File: src/rtl/mult_arbiter.sv
// Round-robin front end that shares one pipelined signed multiplier among NREQ requesters.
// Results return in issue order, tagged with the requester ID, MUL_LAT+1 cycles after the grant.
module mult_arbiter #(
   parameter int BITWIDTH = 16,
   parameter int NREQ     = 4,
   parameter int MUL_LAT  = 2,
   parameter int IDW      = 2
) (
   input  logic                     clk,
   input  logic                     reset,
   input  logic                     arb_en,
   input  logic [NREQ-1:0]          req_valid,
   output logic [NREQ-1:0]          req_ready,
   input  logic [NREQ*BITWIDTH-1:0] req_a,
   input  logic [NREQ*BITWIDTH-1:0] req_b,
   output logic                     mul_en,
   output logic [BITWIDTH-1:0]      mul_a,
   output logic [BITWIDTH-1:0]      mul_b,
   input  logic [2*BITWIDTH-1:0]    mul_product,
   output logic [NREQ-1:0]          resp_valid,
   output logic [IDW-1:0]           resp_id,
   output logic [2*BITWIDTH-1:0]    resp_product,
   output logic                     busy
);

   logic [IDW-1:0]          r_ptr;
   logic                    r_mul_en;
   logic [IDW-1:0]          r_mul_id;
   logic [BITWIDTH-1:0]     r_mul_a;
   logic [BITWIDTH-1:0]     r_mul_b;
   logic [MUL_LAT-1:0]      r_tag_v;
   logic [IDW-1:0]          r_tag_id [MUL_LAT];
   logic [NREQ-1:0]         r_resp_valid;
   logic [IDW-1:0]          r_resp_id;
   logic [2*BITWIDTH-1:0]   r_resp_product;

   logic                    w_gnt_any;
   logic [IDW-1:0]          w_gnt_id;
   logic [IDW-1:0]          w_gnt_next;
   logic                    w_xfer;
   int                      w_idx;

   // Walk from the far end back toward ptr so the last hit is the nearest one.
   always_comb begin
      w_gnt_any = 1'b0;
      w_gnt_id  = '0;
      w_idx     = 0;
      for (int k = NREQ - 1; k >= 0; k--) begin
         w_idx = int'(r_ptr) + k;
         if (w_idx >= NREQ) w_idx = w_idx - NREQ;
         if (req_valid[IDW'(w_idx)]) begin
            w_gnt_any = 1'b1;
            w_gnt_id  = IDW'(w_idx);
         end
      end
   end

   // Reset gates the grant so nothing is offered while the block is held clear.
   assign w_xfer     = w_gnt_any & arb_en & reset;
   assign w_gnt_next = (w_gnt_id == IDW'(NREQ - 1)) ? '0 : w_gnt_id + 1'b1;

   for (genvar gi = 0; gi < NREQ; gi++) begin : g_ready
      assign req_ready[gi] = w_xfer && (w_gnt_id == IDW'(gi));
   end

   always_ff @(posedge clk or negedge reset) begin
      if (!reset) begin
         r_ptr          <= '0;
         r_mul_en       <= 1'b0;
         r_mul_id       <= '0;
         r_mul_a        <= '0;
         r_mul_b        <= '0;
         r_tag_v[0]     <= 1'b0;
         r_tag_id[0]    <= '0;
         r_resp_valid   <= '0;
         r_resp_id      <= '0;
         r_resp_product <= '0;
      end else begin
         r_mul_en    <= w_xfer;
         r_tag_v[0]  <= r_mul_en;
         r_tag_id[0] <= r_mul_id;
         if (w_xfer) begin
            r_ptr    <= w_gnt_next;
            r_mul_id <= w_gnt_id;
            r_mul_a  <= req_a[w_gnt_id*BITWIDTH +: BITWIDTH];
            r_mul_b  <= req_b[w_gnt_id*BITWIDTH +: BITWIDTH];
         end
         // The oldest tag lines up with the product one cycle after it settles.
         r_resp_valid <= '0;
         if (r_tag_v[MUL_LAT-1]) begin
            r_resp_valid[r_tag_id[MUL_LAT-1]] <= 1'b1;
            r_resp_id                         <= r_tag_id[MUL_LAT-1];
            r_resp_product                    <= mul_product;
         end
      end
   end

   for (genvar gi = 1; gi < MUL_LAT; gi++) begin : g_tag
      always_ff @(posedge clk or negedge reset) begin
         if (!reset) begin
            r_tag_v[gi]  <= 1'b0;
            r_tag_id[gi] <= '0;
         end else begin
            r_tag_v[gi]  <= r_tag_v[gi-1];
            r_tag_id[gi] <= r_tag_id[gi-1];
         end
      end
   end

   assign mul_en       = r_mul_en;
   assign mul_a        = r_mul_a;
   assign mul_b        = r_mul_b;
   assign resp_valid   = r_resp_valid;
   assign resp_id      = r_resp_id;
   assign resp_product = r_resp_product;
   assign busy         = (|r_tag_v) | r_mul_en;

endmodule

File: config.mk
export PLATFORM = asap7
export DESIGN_NAME = mult_arbiter
export DESIGN_NICKNAME = d
export VERILOG_FILES = /design/src/rtl/mult_arbiter.sv
export SDC_FILE = /design/constraint.sdc
export NUM_CORES = 1
export LEC_CHECK = 0
export ABC_AREA = 0
export BUFFER_PORTS_ARGS = -buffer_cell BUFx3_ASAP7_75t_R
export CELL_PAD_IN_SITES_DETAIL_PLACEMENT = 2
export CELL_PAD_IN_SITES_GLOBAL_PLACEMENT = 2
export CORE_ASPECT_RATIO = 1.5
export CORE_MARGIN = 1
export CORE_UTILIZATION = 33
export CORNER = TC
export CTS_BUF_LIST = BUFx4_ASAP7_75t_R
export DETAILED_ROUTE_END_ITERATION = 8
export HOLD_SLACK_MARGIN = 15.0
export PLACE_DENSITY_LB_ADDON = 0.1
export SLEW_MARGIN = 20
export SYNTH_ARGS = -nofsm -noshare
export SYNTH_HDL_FRONTEND = slang
export SYNTH_SLANG_ARGS = --single-unit
export TNS_END_PERCENT = 20
File: constraint.sdc
# times in ps, capacitances in fF
create_clock -name clk -period 700 [get_ports clk]
set_clock_uncertainty 5 [all_clocks]
set_input_delay 70 -clock clk [delete_from_list [all_inputs] [get_ports clk]]
set_output_delay 70 -clock clk [all_outputs]
set_load 10 [all_outputs]
Word-level counts from Yosys, hierarchy flattened
Index checks and enable logic that the tools add are counted.
- output and inout port bits: 76
- bits of input ports: 167
- logic and storage cells: 73
- register bits: 81
- mux-type cells: 28
- reduce and logical (&&, ||, !) cells: 7
- eq/ne operators: 3
- $add $sub $neg: 8
- order comparisons: 10
- shift operators: 2
- bitwise operators: 3
- operators by type and width (cell ; count):
    $shiftx 64x7->16 ; 2
    $mux 2 ; 9
    $lt 2x4->1 const B ; 4
    $mux 1 ; 13
    $ge 3x3->1 const B ; 3
    $bmux 1 s2 ; 4
    $sub 2x1->2 const B ; 4
    $add 2x2->3 const B ; 2
    $logic_and 1x1->1 ; 5
    $eq 2x2->1 const B ; 2
    $mux 4 ; 1
    $add 2x1->3 const B ; 1
    $ge 2x3->1 const B ; 1
    $lt 2x3->1 const B ; 1
    $add 2x1->2 const B ; 1
    $and 1x1->1 ; 2
    $demux 1 s2 ; 1
    $eq 2x1->1 const B ; 1
    $ge 2x1->1 const B ; 1
    $logic_not 2->1 ; 1
    $reduce_or 2->1 ; 1
    $or 1x1->1 ; 1

Depth between registers and ports, before layout
Gate-level depths: netlist (run 1).
- word-level depth: 13
- depth in mapped cells: 8
- depth with buffers taken out: 6

Worst setup path before layout (run 1)
Ideal clock, no wire load.
- kind: input port to output port
- start: input port req_valid[0]
- end: output port req_ready[0]
- buffers on the path: 1
- setup slack: 377.0 ps
- required time: 625.0 ps
- cell stages on the path: 6
- data arrival time: 248.0 ps
- cell sequence: OR4x1 -> NAND3x1 -> INVx2 -> OA211x2 -> BUFx6f -> AND2x2
- cells in the longest elaborated chain, start to end: 10
- elaborated cells between the ends (all ways): 24
- classes of those cells: mux: 20; bitwise: 2; reduce/logical: 2
- RTL lines (what ; RTL line ; text):
    from (decl) ; 12 ; input logic [NREQ-1:0] req_valid,
    $bmux 1 s2 ; 51 ; if (req_valid[IDW'(w_idx)]) begin
    $mux 1 (not written as such) (2 in a row) ; 51 ;
    $mux 1 (4 in a row) ; 51 ;
    $and 1x1->1 (2 in a row) ; 59 ; assign w_xfer = w_gnt_any & arb_en & reset;
    $logic_and 1x1->1 (*) ; 63 ; assign req_ready[gi] = w_xfer && (w_gnt_id == IDW'(gi));
    to (decl) ; 13 ; output logic [NREQ-1:0] req_ready,
Every way passes the cells marked *; elsewhere a longest branch is shown, timed or not. The select of a mux whose other input is x is not followed.

Worst setup path in the final report (run 1)
- start: register r_ptr[0]
- end: output port req_ready[2]
- cells in the longest elaborated chain, start to end: 13
- elaborated cells between the ends (all ways): 39
- classes of those cells: add/sub: 7; order compare: 4; eq/ne: 1; mux: 24; bitwise: 2; reduce/logical: 1
- RTL lines (what ; RTL line ; text):
    from (decl) ; 26 ; logic [IDW-1:0] r_ptr;
    from (signal assigned) ; 83 ; r_ptr <= w_gnt_next;
    $add 2x2->3 ; 49 ; w_idx = int'(r_ptr) + k;
    $ge 3x3->1 / $sub 2x1->2 (equally long branches) ; 50 ; if (w_idx >= NREQ) w_idx = w_idx - NREQ;
    $mux 2 ; 50 ;
    $bmux 1 s2 ; 51 ;
    $mux 1 (not written as such) (2 in a row) ; 51 ;
    $mux 1 (4 in a row) ; 51 ;
    $and 1x1->1 (2 in a row) ; 59 ;
    $logic_and 1x1->1 (*) ; 63 ;
Marked as above.

==> results of run 1 <==
## cell families (layout without fill, tap and decap cells)
kind of cell              count (synthesis)  count (layout)  share of synthesized area
buffers and inverters                   138             389                     0.1133
DFF                                      81              81                     0.4410
xor gates and xnor gates                  1               1                   0.002303
AOI/OAI and AO/OA                       192             192                     0.3088
other                                     1              81                  0.0006281
and+or+nand+nor                          98              98                     0.1340
## Yosys cell counts
| cell | instances | area [um2] |
|---|---|---|
| OA211x2 | 105 | 12.25 |
| INVx1 | 85 | 3.718 |
| DFFASRHQNx1 | 81 | 30.71 |
| AO21x1 | 46 | 4.024 |
| BUFx2 | 42 | 3.062 |
| AND2x2 | 41 | 3.587 |
| OR4x1 | 39 | 3.980 |
| AO32x1 | 14 | 1.633 |
| AO221x1 | 13 | 1.895 |
| BUFx3 | 7 | 0.6124 |
| AND3x1 | 6 | 0.5249 |
| OA21x2 | 6 | 0.6124 |
| AND4x1 | 4 | 0.4082 |
| NAND2x1 | 4 | 0.3499 |
| BUFx6f | 3 | 0.4374 |
| OAI21x1 | 3 | 0.3499 |
| AOI21x1 | 2 | 0.2333 |
| AND2x4 | 1 | 0.1458 |
| AO22x1 | 1 | 0.1312 |
| AOI211x1 | 1 | 0.1750 |
| AOI221x1 | 1 | 0.2041 |
| INVx2 | 1 | 0.05832 |
| NAND3x1 | 1 | 0.1604 |
| OR2x2 | 1 | 0.08748 |
| OR3x1 | 1 | 0.08748 |
| TIEHIx1 | 1 | 0.04374 |
| XNOR2x2 | 1 | 0.1604 |
## flip-flops by register name, summed over array words and instances (netlist names)
register      cells
r_mul_id          2
resp_product     32
mul_en            1
resp_id           2
resp_valid        4
r_tag_v           2
r_ptr             2
r_tag_id          4
mul_a            16
mul_b            16
## critical path, cell delays in order (launching register included)
cell         delay [ps]
DFFASRHQNx1          80
AO22x1              112
OA211x2              83
AND2x2               31
BUFx3                30
## worst max path at each step
stage                                     from      endpoint  slack (ps)  cells past startpoint
final                     r_ptr[0]$_DFFE_PN0P_  req_ready[2]         216                      4
after global routing      r_ptr[0]$_DFFE_PN0P_  req_ready[0]         198                      4
after CTS                 r_ptr[0]$_DFFE_PN0P_  req_ready[0]         213                      4
after detailed placement          req_valid[1]  req_ready[0]         257                      7
after global placement            req_valid[1]  req_ready[0]         257                      7
after floorplan                   req_valid[0]  req_ready[0]         377                      6
## area by class of cell
cell class,count,area [um2]
Clock inverter,3,0.2187
Tie cell,81,3.543
Sequential cell,81,30.71
Multi-Input combinational cell,291,31.00
Tap cell,130,3.791
Timing Repair Buffer,288,24.98
Inverter,86,3.776
Fill cell,1451,108.3
Clock buffer,12,1.225
## power groups by stage
stage	Clock [W]	Combinational (W)	Sequential (W)
6_report	0.0000793	0.000441	0.000194
5_1_grt	0.0000847	0.000457	0.000196
4_1_cts	0.0000810	0.000443	0.000194
3_5_place_dp	0	0.000438	0.000198
3_3_place_gp	0	0.000434	0.000198
2_1_floorplan	0	0.000344	0.000194
## per-stage QoR
stage          hold WS, ps  total power (W)  std cells  setup WS, ps  cell area (um2)
6_report             22.02        0.0007142        972         215.8            99.23
5_1_grt              16.48        0.0007377        972         197.6            99.23
4_1_cts              18.57        0.0007185        972         213.5            99.23
3_5_place_dp         43.22        0.0006366        922         257.4            95.24
3_3_place_gp         42.51        0.0006319        918         257.0            94.65
2_1_floorplan        41.63        0.0005380        591         377.0            73.13
## layer usage
layer | vias to the layer above | GRT usage | part of all wire
M5 | 0 | 0.05369 | 0.085
M6 | 0 | 0 | 0
M7 | - | 0 | 0
M2 | 3451 | 0.1951 | 0.31
M1 | 2418 | - | -
M4 | 173 | 0.03283 | 0.080
M3 | 429 | 0.2368 | 0.52
==> summary.txt, run 1 <==
Worst setup path
  • Data arrival, critical path: 409 ps
  • Reg2reg path depth: 5
  • Reg-to-reg slack, setup: 318 ps
  • Worst R2R Start: r_ptr[0]$_DFFE_PN0P_
  • Crit Path Class: register to output port
  • Worst R2R End: mul_a[13]$_DFFE_PN0P_
  • Crit. End Element: output port
  • Worst Path Required: 625 ps
  • Worst setup SP type: register
  • Critical path peak fanout: 33

Floorplanning
  • Placeable Area: 207.5 um2
  • DIE HEIGHT: 19.79 um
  • Die area: 274.3 um2
  • Die X: 13.86 um
  • I/O pins: 243
  • Starting density of the core: 0.3355
  • Num rows: 65

Placed design
  • HPWL after detailed placement: 1779 um
  • Final GP Congestion: 0.5971
  • Port Buffers: 242

Power and ir drop
  • Logic pwr share: 0.617
  • Max IR drop VDD: 0.001653 V
  • Lkg Pwr: 74.15 nW
  • Switching Fraction: 0.4708
  • Pwr dens: 7197 nW/um2
  • Seq pwr share: 0.271
  • Clock share of power: 0.111
  • P_sw: 0.0003362 W
  • P_int: 0.0003779 W

Synthesis
  • Warnings, synthesis: 1
  • Synthesized cell area: 69.63 um2
  • Synth cell types: 27
  • Register area share after synthesis: 0.4410
  • Synth Area per Inst: 0.1363 um2
  • Mapped Cells: 511
  • Yosys reg bits: 81

Job
  • Max-Cap Viols: 0

Finish
  • Layout Nets: 1005
  • Most frequent cells in the layout: BUFx3, OA211x2, INVx1, DFFASRHQNx1, TIEHIx1
  • Layout area overhead: 42.50%
  • Commonest non-fill, non-tap cell in the layout: BUFx3
  • Share of cells above drive strength 1: 0.5451
  • Diodes inserted: 0
  • Final core area utilization: 0.4781

Timing
  • Final setup violation count: 0
  • Actual slew at the worst max-slew pin: 233.2 ps
  • Relative slew slack: 0.2714
  • Min Tclk post-route: 484.2 ps
  • Setup TNS: 0 ps
  • RSZ-0062 raised after global routing: false
  • Fin. max-slew vios: 0
  • Max Fclk: 2.065 GHz
  • Tcrit/Tclk final: 0.6917
  • Final hold viol count: 0

Global routing
  • Global-route wire length before repair: 3640 um
  • Total GRT Usage: 0.1065
  • Largest net degree at the start of global routing: 64
  • GRT overflow: 0
  • Via count of the first global-routing pass: 6835

CTS
  • H-Tree Depth: 3
  • CTS Buf Count: 9
  • Setup bufs post-CTS: 0
  • Post-CTS Hold Buffers: 35
  • CTS Buffer Depth: 2
  • Sink Count: 81
  • CTS tree: built
  • Worst-path clk slew: 23 ps
  • Post_cts resized: 0
  • Clock root buffer: BUFx4
  • Worst skew pair latency: 65 ps

Drt
  • Final WL: 2385 um
  • Remaining antenna violation count: 0
  • Avg WL per Cell: 2.454 um
  • DR vias/cell: 6.657
  • Via count: 6471
  • Drt drc: 0
  • DRT Pass-1 Iters: 4
  • M3 wire length: 1240 um
  • M4 wire length: 190 um
  • Routed length on M2: 751 um
  • Initial DRC count: 161

Hold path
  • Hold Path Class: input port to register
  • WHS Endpoint: mul_b[11]$_DFFE_PN0P_
  • Worst hold stages: 2
  • Hold path start: req_b[59]

Status
  • Status: finished, final reports clean
Power figures use the tool's default switching activity.
==> inputs of run 2 (changes only) <==
Settings changed: ABC_AREA 0 to 1, CORE_UTILIZATION 33 to 28.
Clock period 700 ps to 430 ps, I/O delays scaled along.
==> summary.txt, run 2 <==
Status
  • Status: finished, final reports clean

Synthesis
  • Synthesized cell area: 82.79 um2 (+19%)
  • Count leader, synth: INVx1
  • Mapped Cells: 669 (+31%)
  • Main combinational cell family by area after synthesis: compound AO/OA/AOI/OAI gates
  • Most area-hungry cell type in the Yosys netlist: DFFASRHQNx1
  • Post-synthesis xor/xnor area fraction: 0.003875 (+0.001571)
  • Yosys reg bits: 81 (unchanged)
  • Top cell type's share of synthesized area: 0.3709 (-0.07005)
  • Register area share after synthesis: 0.3709 (-0.07005)
  • Main area contributors after synthesis: DFFASRHQNx1, AOI21x1, OAI21x1, NOR2x1, INVx1
  • Warnings, synthesis: 1 (unchanged)
  • Commonest cells in the netlist: INVx1, AOI21x1, DFFASRHQNx1, NOR2x1, OAI21x1
  • Synth cell types: 29 (+7.4%)
  • Simple-Gate Fraction of Synth Area: 0.2201 (+0.08614)
  • Adder-Cell Fraction of Synth Area: 0 (unchanged)
  • Post-synthesis compound-gate area fraction: 0.2793 (-0.02951)
  • Main synth FF type: DFFASRHQNx1
  • Synth Area per Inst: 0.1237 um2 (-9.2%)
  • Async SR Flop Fraction: 1.000 (unchanged)

Finish
  • Diodes inserted: 0 (unchanged)
  • Layout Nets: 1393 (+39%)
  • Non-Filler Instances: 1385 (+42%)
  • Layout area overhead: 58.08%
  • Seq. cell area: 30.71 um2 (unchanged)
  • Most frequent cells in the layout: BUFx3, BUFx2, INVx1, AOI21x1
  • Fill cell count: 2106 (+45%)
  • Share of cells above drive strength 1: 0.4639 (-0.08128)
  • Max reg flops: 32 (unchanged)
  • Footprint of the multi-input gates: 41.90 um2 (+35%)
  • Commonest non-fill, non-tap cell in the layout: BUFx3

Drt
  • Final WL: 3011 um (+26%)
  • DRT Pass-1 Iters: 3 (-1)
  • Remaining antenna violation count: 0 (unchanged)
  • Via count: 7900 (+22%)
  • Initial DRC count: 115 (-29%)
  • DR vias/cell: 5.704 (-14%)
  • Avg WL per Cell: 2.174 um (-11%)
  • Drt drc: 0 (unchanged)

Timing
  • Min Tclk post-route: 421.1 ps
  • Final hold viol count: 0 (unchanged)
  • Setup TNS: 0 ps (unchanged)
  • Fin. max-slew vios: 0 (unchanged)
  • Max Fclk: 2.374 GHz
  • Actual slew at the worst max-slew pin: 137.8 ps (-95.35 ps)
  • Relative slew slack: 0.5693 (+0.2980)
  • Tcrit/Tclk final: 0.9794
  • Final setup violation count: 0 (unchanged)
  • RSZ-0062 raised after global routing: true

Power and ir drop
  • Logic pwr share: 0.766 (+0.149)
  • Seq pwr share: 0.168 (-0.103)
  • Lkg Pwr: 98.14 nW (+32%)
  • Pwr dens: 16750 nW/um2 (+130%)
  • Max IR drop VDD: 0.006172 V (+270%)
  • Overall power: 0.002191 W (+210%)
  • P_int: 0.001006 W (+170%)
  • P_sw: 0.001186 W (+250%)
  • Clock share of power: 0.066 (-0.045)
  • Switching Fraction: 0.5410 (+0.07021)

Placed design
  • Placed Instances: 1116 (+21%)
  • Final GP Congestion: 0.5497 (-7.9%)
  • Port Buffers: 242 (unchanged)
  • HPWL after detailed placement: 1984 um (+12%)

Worst setup path
  • Crit Path Class: register to register
  • Critical path peak fanout: 32 (-3.0%)
  • Worst setup SP type: register
  • Worst Path Required: 479 ps (-146 ps)
  • Data arrival, critical path: 470 ps (+61 ps)
  • Crit. End Element: register

CTS
  • CTS tree: built
  • CTS Buf Count: 9 (unchanged)
  • Sink Count: 81 (unchanged)
  • Worst-path clk slew: 28 ps (+4 ps)
  • H-Tree Depth: 3 (unchanged)
  • Clock root buffer: BUFx4
  • CTS Buffer Depth: 2 (unchanged)
  • Worst skew pair latency: 70 ps (+4 ps)

Global routing
  • GRT overflow: 0 (unchanged)
  • Largest net degree at the start of global routing: 78 (+22%)
  • Total GRT Usage: 0.1004 (-0.006107)
  • Global-route wire length before repair: 4611 um (+27%)
  • Via count of the first global-routing pass: 8325 (+22%)

Floorplanning
  • Placeable Area: 290.8 um2 (+40%)
  • Num rows: 77 (+18%)
  • Die area: 369.8 um2 (+35%)
  • I/O pins: 243 (unchanged)
  • Die X: 16.04 um (+16%)
  • Starting density of the core: 0.2847 (-0.05080)
  • DIE HEIGHT: 23.06 um (+17%)

Job
  • Max-Cap Viols: 0 (unchanged)

Hold path
  • Hold Path Class: input port to register
## run 2: cell types whose count changed after synthesis, sizes merged, moves of 14 or more
cell,change
AND2,-34
OAI21,+63
INV,+56
NOR2,+83
AOI21,+85
OA211,-105
OA21,+14
AND3,+15
OR4,-39
AO32,-14
NAND2,+56
## run 2: worst paths after layout
| kind | start | endpoint | slack, ps | cells past startpoint |
|---|---|---|---|---|
| worst min-delay path | req_b[25] | mul_b[9]$_DFFE_PN0P_ | 18 | 6 |
| max in group asynchronous | reset | resp_product[26]$_DFFE_PN0P_ | 318 | 5 |
| min in group asynchronous | reset | resp_valid[3]$_DFF_PN0_ | 30 | 5 |
| worst max-delay path | r_ptr[0]$_DFFE_PN0P_ | mul_b[7]$_DFFE_PN0P_ | 9 | 13 |
| worst min register to register | r_tag_id[3]$_DFF_PN0_ | r_tag_id[1]$_DFF_PN0_ | 38 | 1 |
| worst max register to register | r_ptr[0]$_DFFE_PN0P_ | mul_b[7]$_DFFE_PN0P_ | 9 | 13 |
## run 2: what timing repair did
action | in CTS | in global routing
gates resized for setup | 11 | 9
setup buffers | 10 | 3
pin swaps | 8 | 4
endpoints found under the hold margin | 79 | 10
setup endpoints to repair | 4 | 26
cloned | 1 | 0
hold buffers | 229 | 10
## run 2: cell families (layout without fill, tap and decap cells)
family / count (synthesis) / count (layout)
other cells: 1 / 81
simple gates: 189 / 189
flops: 81 / 81
buf+inv: 186 / 668
compound gates: 210 / 210
xor+xnor: 2 / 2
## run 2: power groups by stage
stage | Combinational, W | Clock, W | Sequential, W
2_1_floorplan | 0.00121 | 0 | 0.000367
3_3_place_gp | 0.00144 | 0 | 0.000373
3_5_place_dp | 0.00145 | 0 | 0.000374
4_1_cts | 0.00167 | 0.000149 | 0.000367
5_1_grt | 0.00176 | 0.000157 | 0.000372
6_report | 0.00168 | 0.000145 | 0.000367
## run 2: layout make-up
class / count / area share
inverter: 142 / 0.04813
sequential: 81 / 0.2346
multi-input combinational: 401 / 0.3202
tie: 81 / 0.02707
tap: 154 / 0.03431
timing repair buffer: 510 / 0.3213
clock inverter: 7 / 0.007353
clock buffer: 9 / 0.007019
## run 2: metrics by stage
stage	setup WS, ps	instance area (um2)	util	hold WS (ps)
floorplan	46.07	86.28	-	16.84
global placement	27.15	109.7	0.3773	35.91
detailed placement	25.01	109.7	0.3773	35.94
CTS	0.2398	129.6	0.4459	12.75
global route	-9.981	130.9	0.4501	15.05
finish	8.854	130.9	0.4501	18.36
## run 2: layer usage
| metal | vias up | routed length, um | GRT usage |
|---|---|---|---|
| M7 | - | 0 | 0 |
| M6 | 0 | 0 | 0 |
| M5 | 0 | 138 | 0.03493 |
| M4 | 114 | 245 | 0.03832 |
| M3 | 402 | 1558 | 0.2185 |
| M2 | 4279 | 1068 | 0.1954 |
| M1 | 3105 | - | - |
## run 2: worst max-delay path: stages, from the launching register on
cell and delay, ps:
DFFASRHQNx1 70, BUFx6f 28, BUFx6f 18, XOR2x2 36, OAI21x1 13, NAND2x1 16, OAI21x1 18, NAND2x2 19
BUFx4 53, AND3x1 39, OAI21x1 11, BUFx2 25, AOI21x1 11, BUFx2 19
==> inputs of run 3 (changes only) <==
Settings changed: MAX_ROUTING_LAYER set to M5.
==> summary.txt, run 3 (same netlist as run 2, synthesis figures left out) <==
Drt
  • Final WL: 3016 um (+0.17%)
  • Avg WL per Cell: 2.159 um (-0.69%)
  • Initial DRC count: 138 (+20%)
  • Remaining antenna violation count: 0 (unchanged)
  • Drt drc: 0 (unchanged)
  • DRT Pass-1 Iters: 2 (-1)
  • DR vias/cell: 5.696 (-0.14%)
  • Via count: 7957 (+0.72%)

Power and ir drop
  • Max IR drop VDD: 0.006474 V (+4.9%)
  • Logic pwr share: 0.772 (+0.006)
  • Switching Fraction: 0.5333 (-0.007692)
  • Clock share of power: 0.065 (about the same)
  • Lkg Pwr: 100.7 nW (+2.6%)
  • Seq pwr share: 0.163 (-0.005)
  • P_int: 0.001050 W (+4.4%)
  • P_sw: 0.001200 W (+1.2%)
  • Pwr dens: 17010 nW/um2 (+1.6%)

Status
  • Status: finished, final reports clean

Job
  • Max-Cap Viols: 0 (unchanged)

Finish
  • Layout area overhead: 59.86%
  • Max reg flops: 32 (unchanged)
  • Layout Nets: 1405 (+0.86%)
  • Most frequent cells in the layout: BUFx3, BUFx2, INVx1, AOI21x1
  • Commonest non-fill, non-tap cell in the layout: BUFx3
  • Share of cells above drive strength 1: 0.4698 (+0.005981)
  • Diodes inserted: 0 (unchanged)
  • Final core area utilization: 0.4551 (+0.005064)
  • Non-Filler Instances: 1397 (+0.87%)

Worst setup path
  • Worst Path Required: 382 ps (-97 ps)
  • Worst setup SP type: register
  • Critical path peak fanout: 6 (-81%)
  • Data arrival, critical path: 379 ps (-91 ps)
  • Crit. End Element: output port
  • Crit Path Class: register to output port

CTS
  • CTS Buf Count: 9 (unchanged)
  • CTS tree: built
  • Worst skew pair latency: 68 ps (about the same)
  • CTS Buffer Depth: 2 (unchanged)
  • Clock root buffer: BUFx4
  • Sink Count: 81 (unchanged)
  • Worst-path clk slew: 30 ps (+3 ps)
  • H-Tree Depth: 3 (unchanged)

Timing
  • Final setup violation count: 0 (unchanged)
  • Min Tclk post-route: 427.0 ps (+5.832 ps)
  • Fin. max-slew vios: 0 (unchanged)
  • Hold_ws: 17.95 ps (-0.4079 ps)
  • PnR worst setup slack: 3.022 ps (-5.832 ps)
  • Max Fclk: 2.342 GHz (-1.4%)
  • Final hold viol count: 0 (unchanged)
  • Tcrit/Tclk final: 0.9930 (+0.01356)
  • Actual slew at the worst max-slew pin: 163.3 ps (+25.44 ps)
  • RSZ-0062 raised after global routing: true
  • Relative slew slack: 0.4898 (-0.07949)

Floorplanning
  • I/O pins: 243 (unchanged)
  • Starting density of the core: 0.2847 (unchanged)
  • Num rows: 77 (unchanged)
  • DIE HEIGHT: 23.06 um (unchanged)
  • Die X: 16.04 um (unchanged)
  • Die area: 369.8 um2 (unchanged)
  • Placeable Area: 290.8 um2 (unchanged)

Placed design
  • Final GP Congestion: 0.5940 (+8.1%)
  • Port Buffers: 242 (unchanged)
  • HPWL after detailed placement: 2010 um (+1.3%)
  • Placed Instances: 1117 (+0.090%)
  • Pre-CTS setup slack: 36.04 ps (+11.03 ps)

Global routing
  • Global-route wire length before repair: 4530 um (-1.8%)
  • GRT overflow: 0 (unchanged)
  • Via count of the first global-routing pass: 8173 (-1.8%)
  • Largest net degree at the start of global routing: 78 (unchanged)
  • Total GRT Usage: 0.1278 (+0.02740)

Hold path
  • Hold Path Class: input port to register
-- run 3: area by class of cell --
type / count / area, um2
clock buffers: 9 / 0.9185
clock inverters: 7 / 0.9623
fillers: 2100 / 158.4
inverters: 142 / 6.342
multi-input cells: 401 / 41.90
flip-flops and latches: 81 / 30.71
well taps: 154 / 4.491
tie cells: 81 / 3.543
repair buffers: 522 / 43.48
-- run 3: worst paths after layout --
kind,start,to,slack [ps],depth (start not counted)
hold reg to reg,r_tag_id[3]$_DFF_PN0_,r_tag_id[1]$_DFF_PN0_,40,1
setup reg to reg,r_ptr[0]$_DFFE_PN0P_,mul_b[7]$_DFFE_PN0P_,7,15
min in group asynchronous,reset,resp_id[0]$_DFFE_PN0P_,28,5
hold / removal,req_b[44],mul_b[12]$_DFFE_PN0P_,18,5
setup / recovery,r_ptr[0]$_DFFE_PN0P_,req_ready[2],3,9
max in group asynchronous,reset,mul_a[8]$_DFFE_PN0P_,317,5
-- run 3: power groups by stage --
stage,registers [W],logic [W],clock network (W)
5_1_grt,0.000372,0.00182,0.000156
2_1_floorplan,0.000367,0.00121,0
3_3_place_gp,0.000373,0.00145,0
6_report,0.000367,0.00174,0.000146
4_1_cts,0.000366,0.00167,0.000150
3_5_place_dp,0.000374,0.00145,0
-- run 3: stage by stage --
stage                     TNS, ps  power (W)  area, um2
after CTS                  -5.246   0.002189      129.6
after global placement          0   0.001819      109.7
after detailed placement        0   0.001828      109.7
after floorplan                 0   0.001580      86.28
final                           0   0.002251      132.3
after global routing       -63.95   0.002346      132.3
-- run 3: layer usage --
metal  global-route usage  vias up  wire length [um]
M7                      -        -                 0
M6                      -        0                 0
M5                0.03601        0               142
M4                0.03021      126               209
M3                 0.2125      381              1572
M2                 0.1970     4321              1093
M1                      -     3129                 -
-- run 3: worst max-delay path, cell delays in order, from the launching register on --
cell and delay, ps:
DFFASRHQNx1 71, BUFx6f 30, XNOR2x2 46, NOR2x2 16
NOR2x1 14, AOI21x1 22, NOR2x1 23, NOR2x1 26
AND3x1 33, BUFx6f 25
-- run 3: timing repair --
item | in CTS | in global routing
gates cloned | 1 | 0
setup buffers | 11 | 14
pin swaps | 4 | 17
resized for setup | 7 | 23
endpoints found under the setup margin | 4 | 35
hold endpoints to repair | 69 | 9
hold buffers | 230 | 9
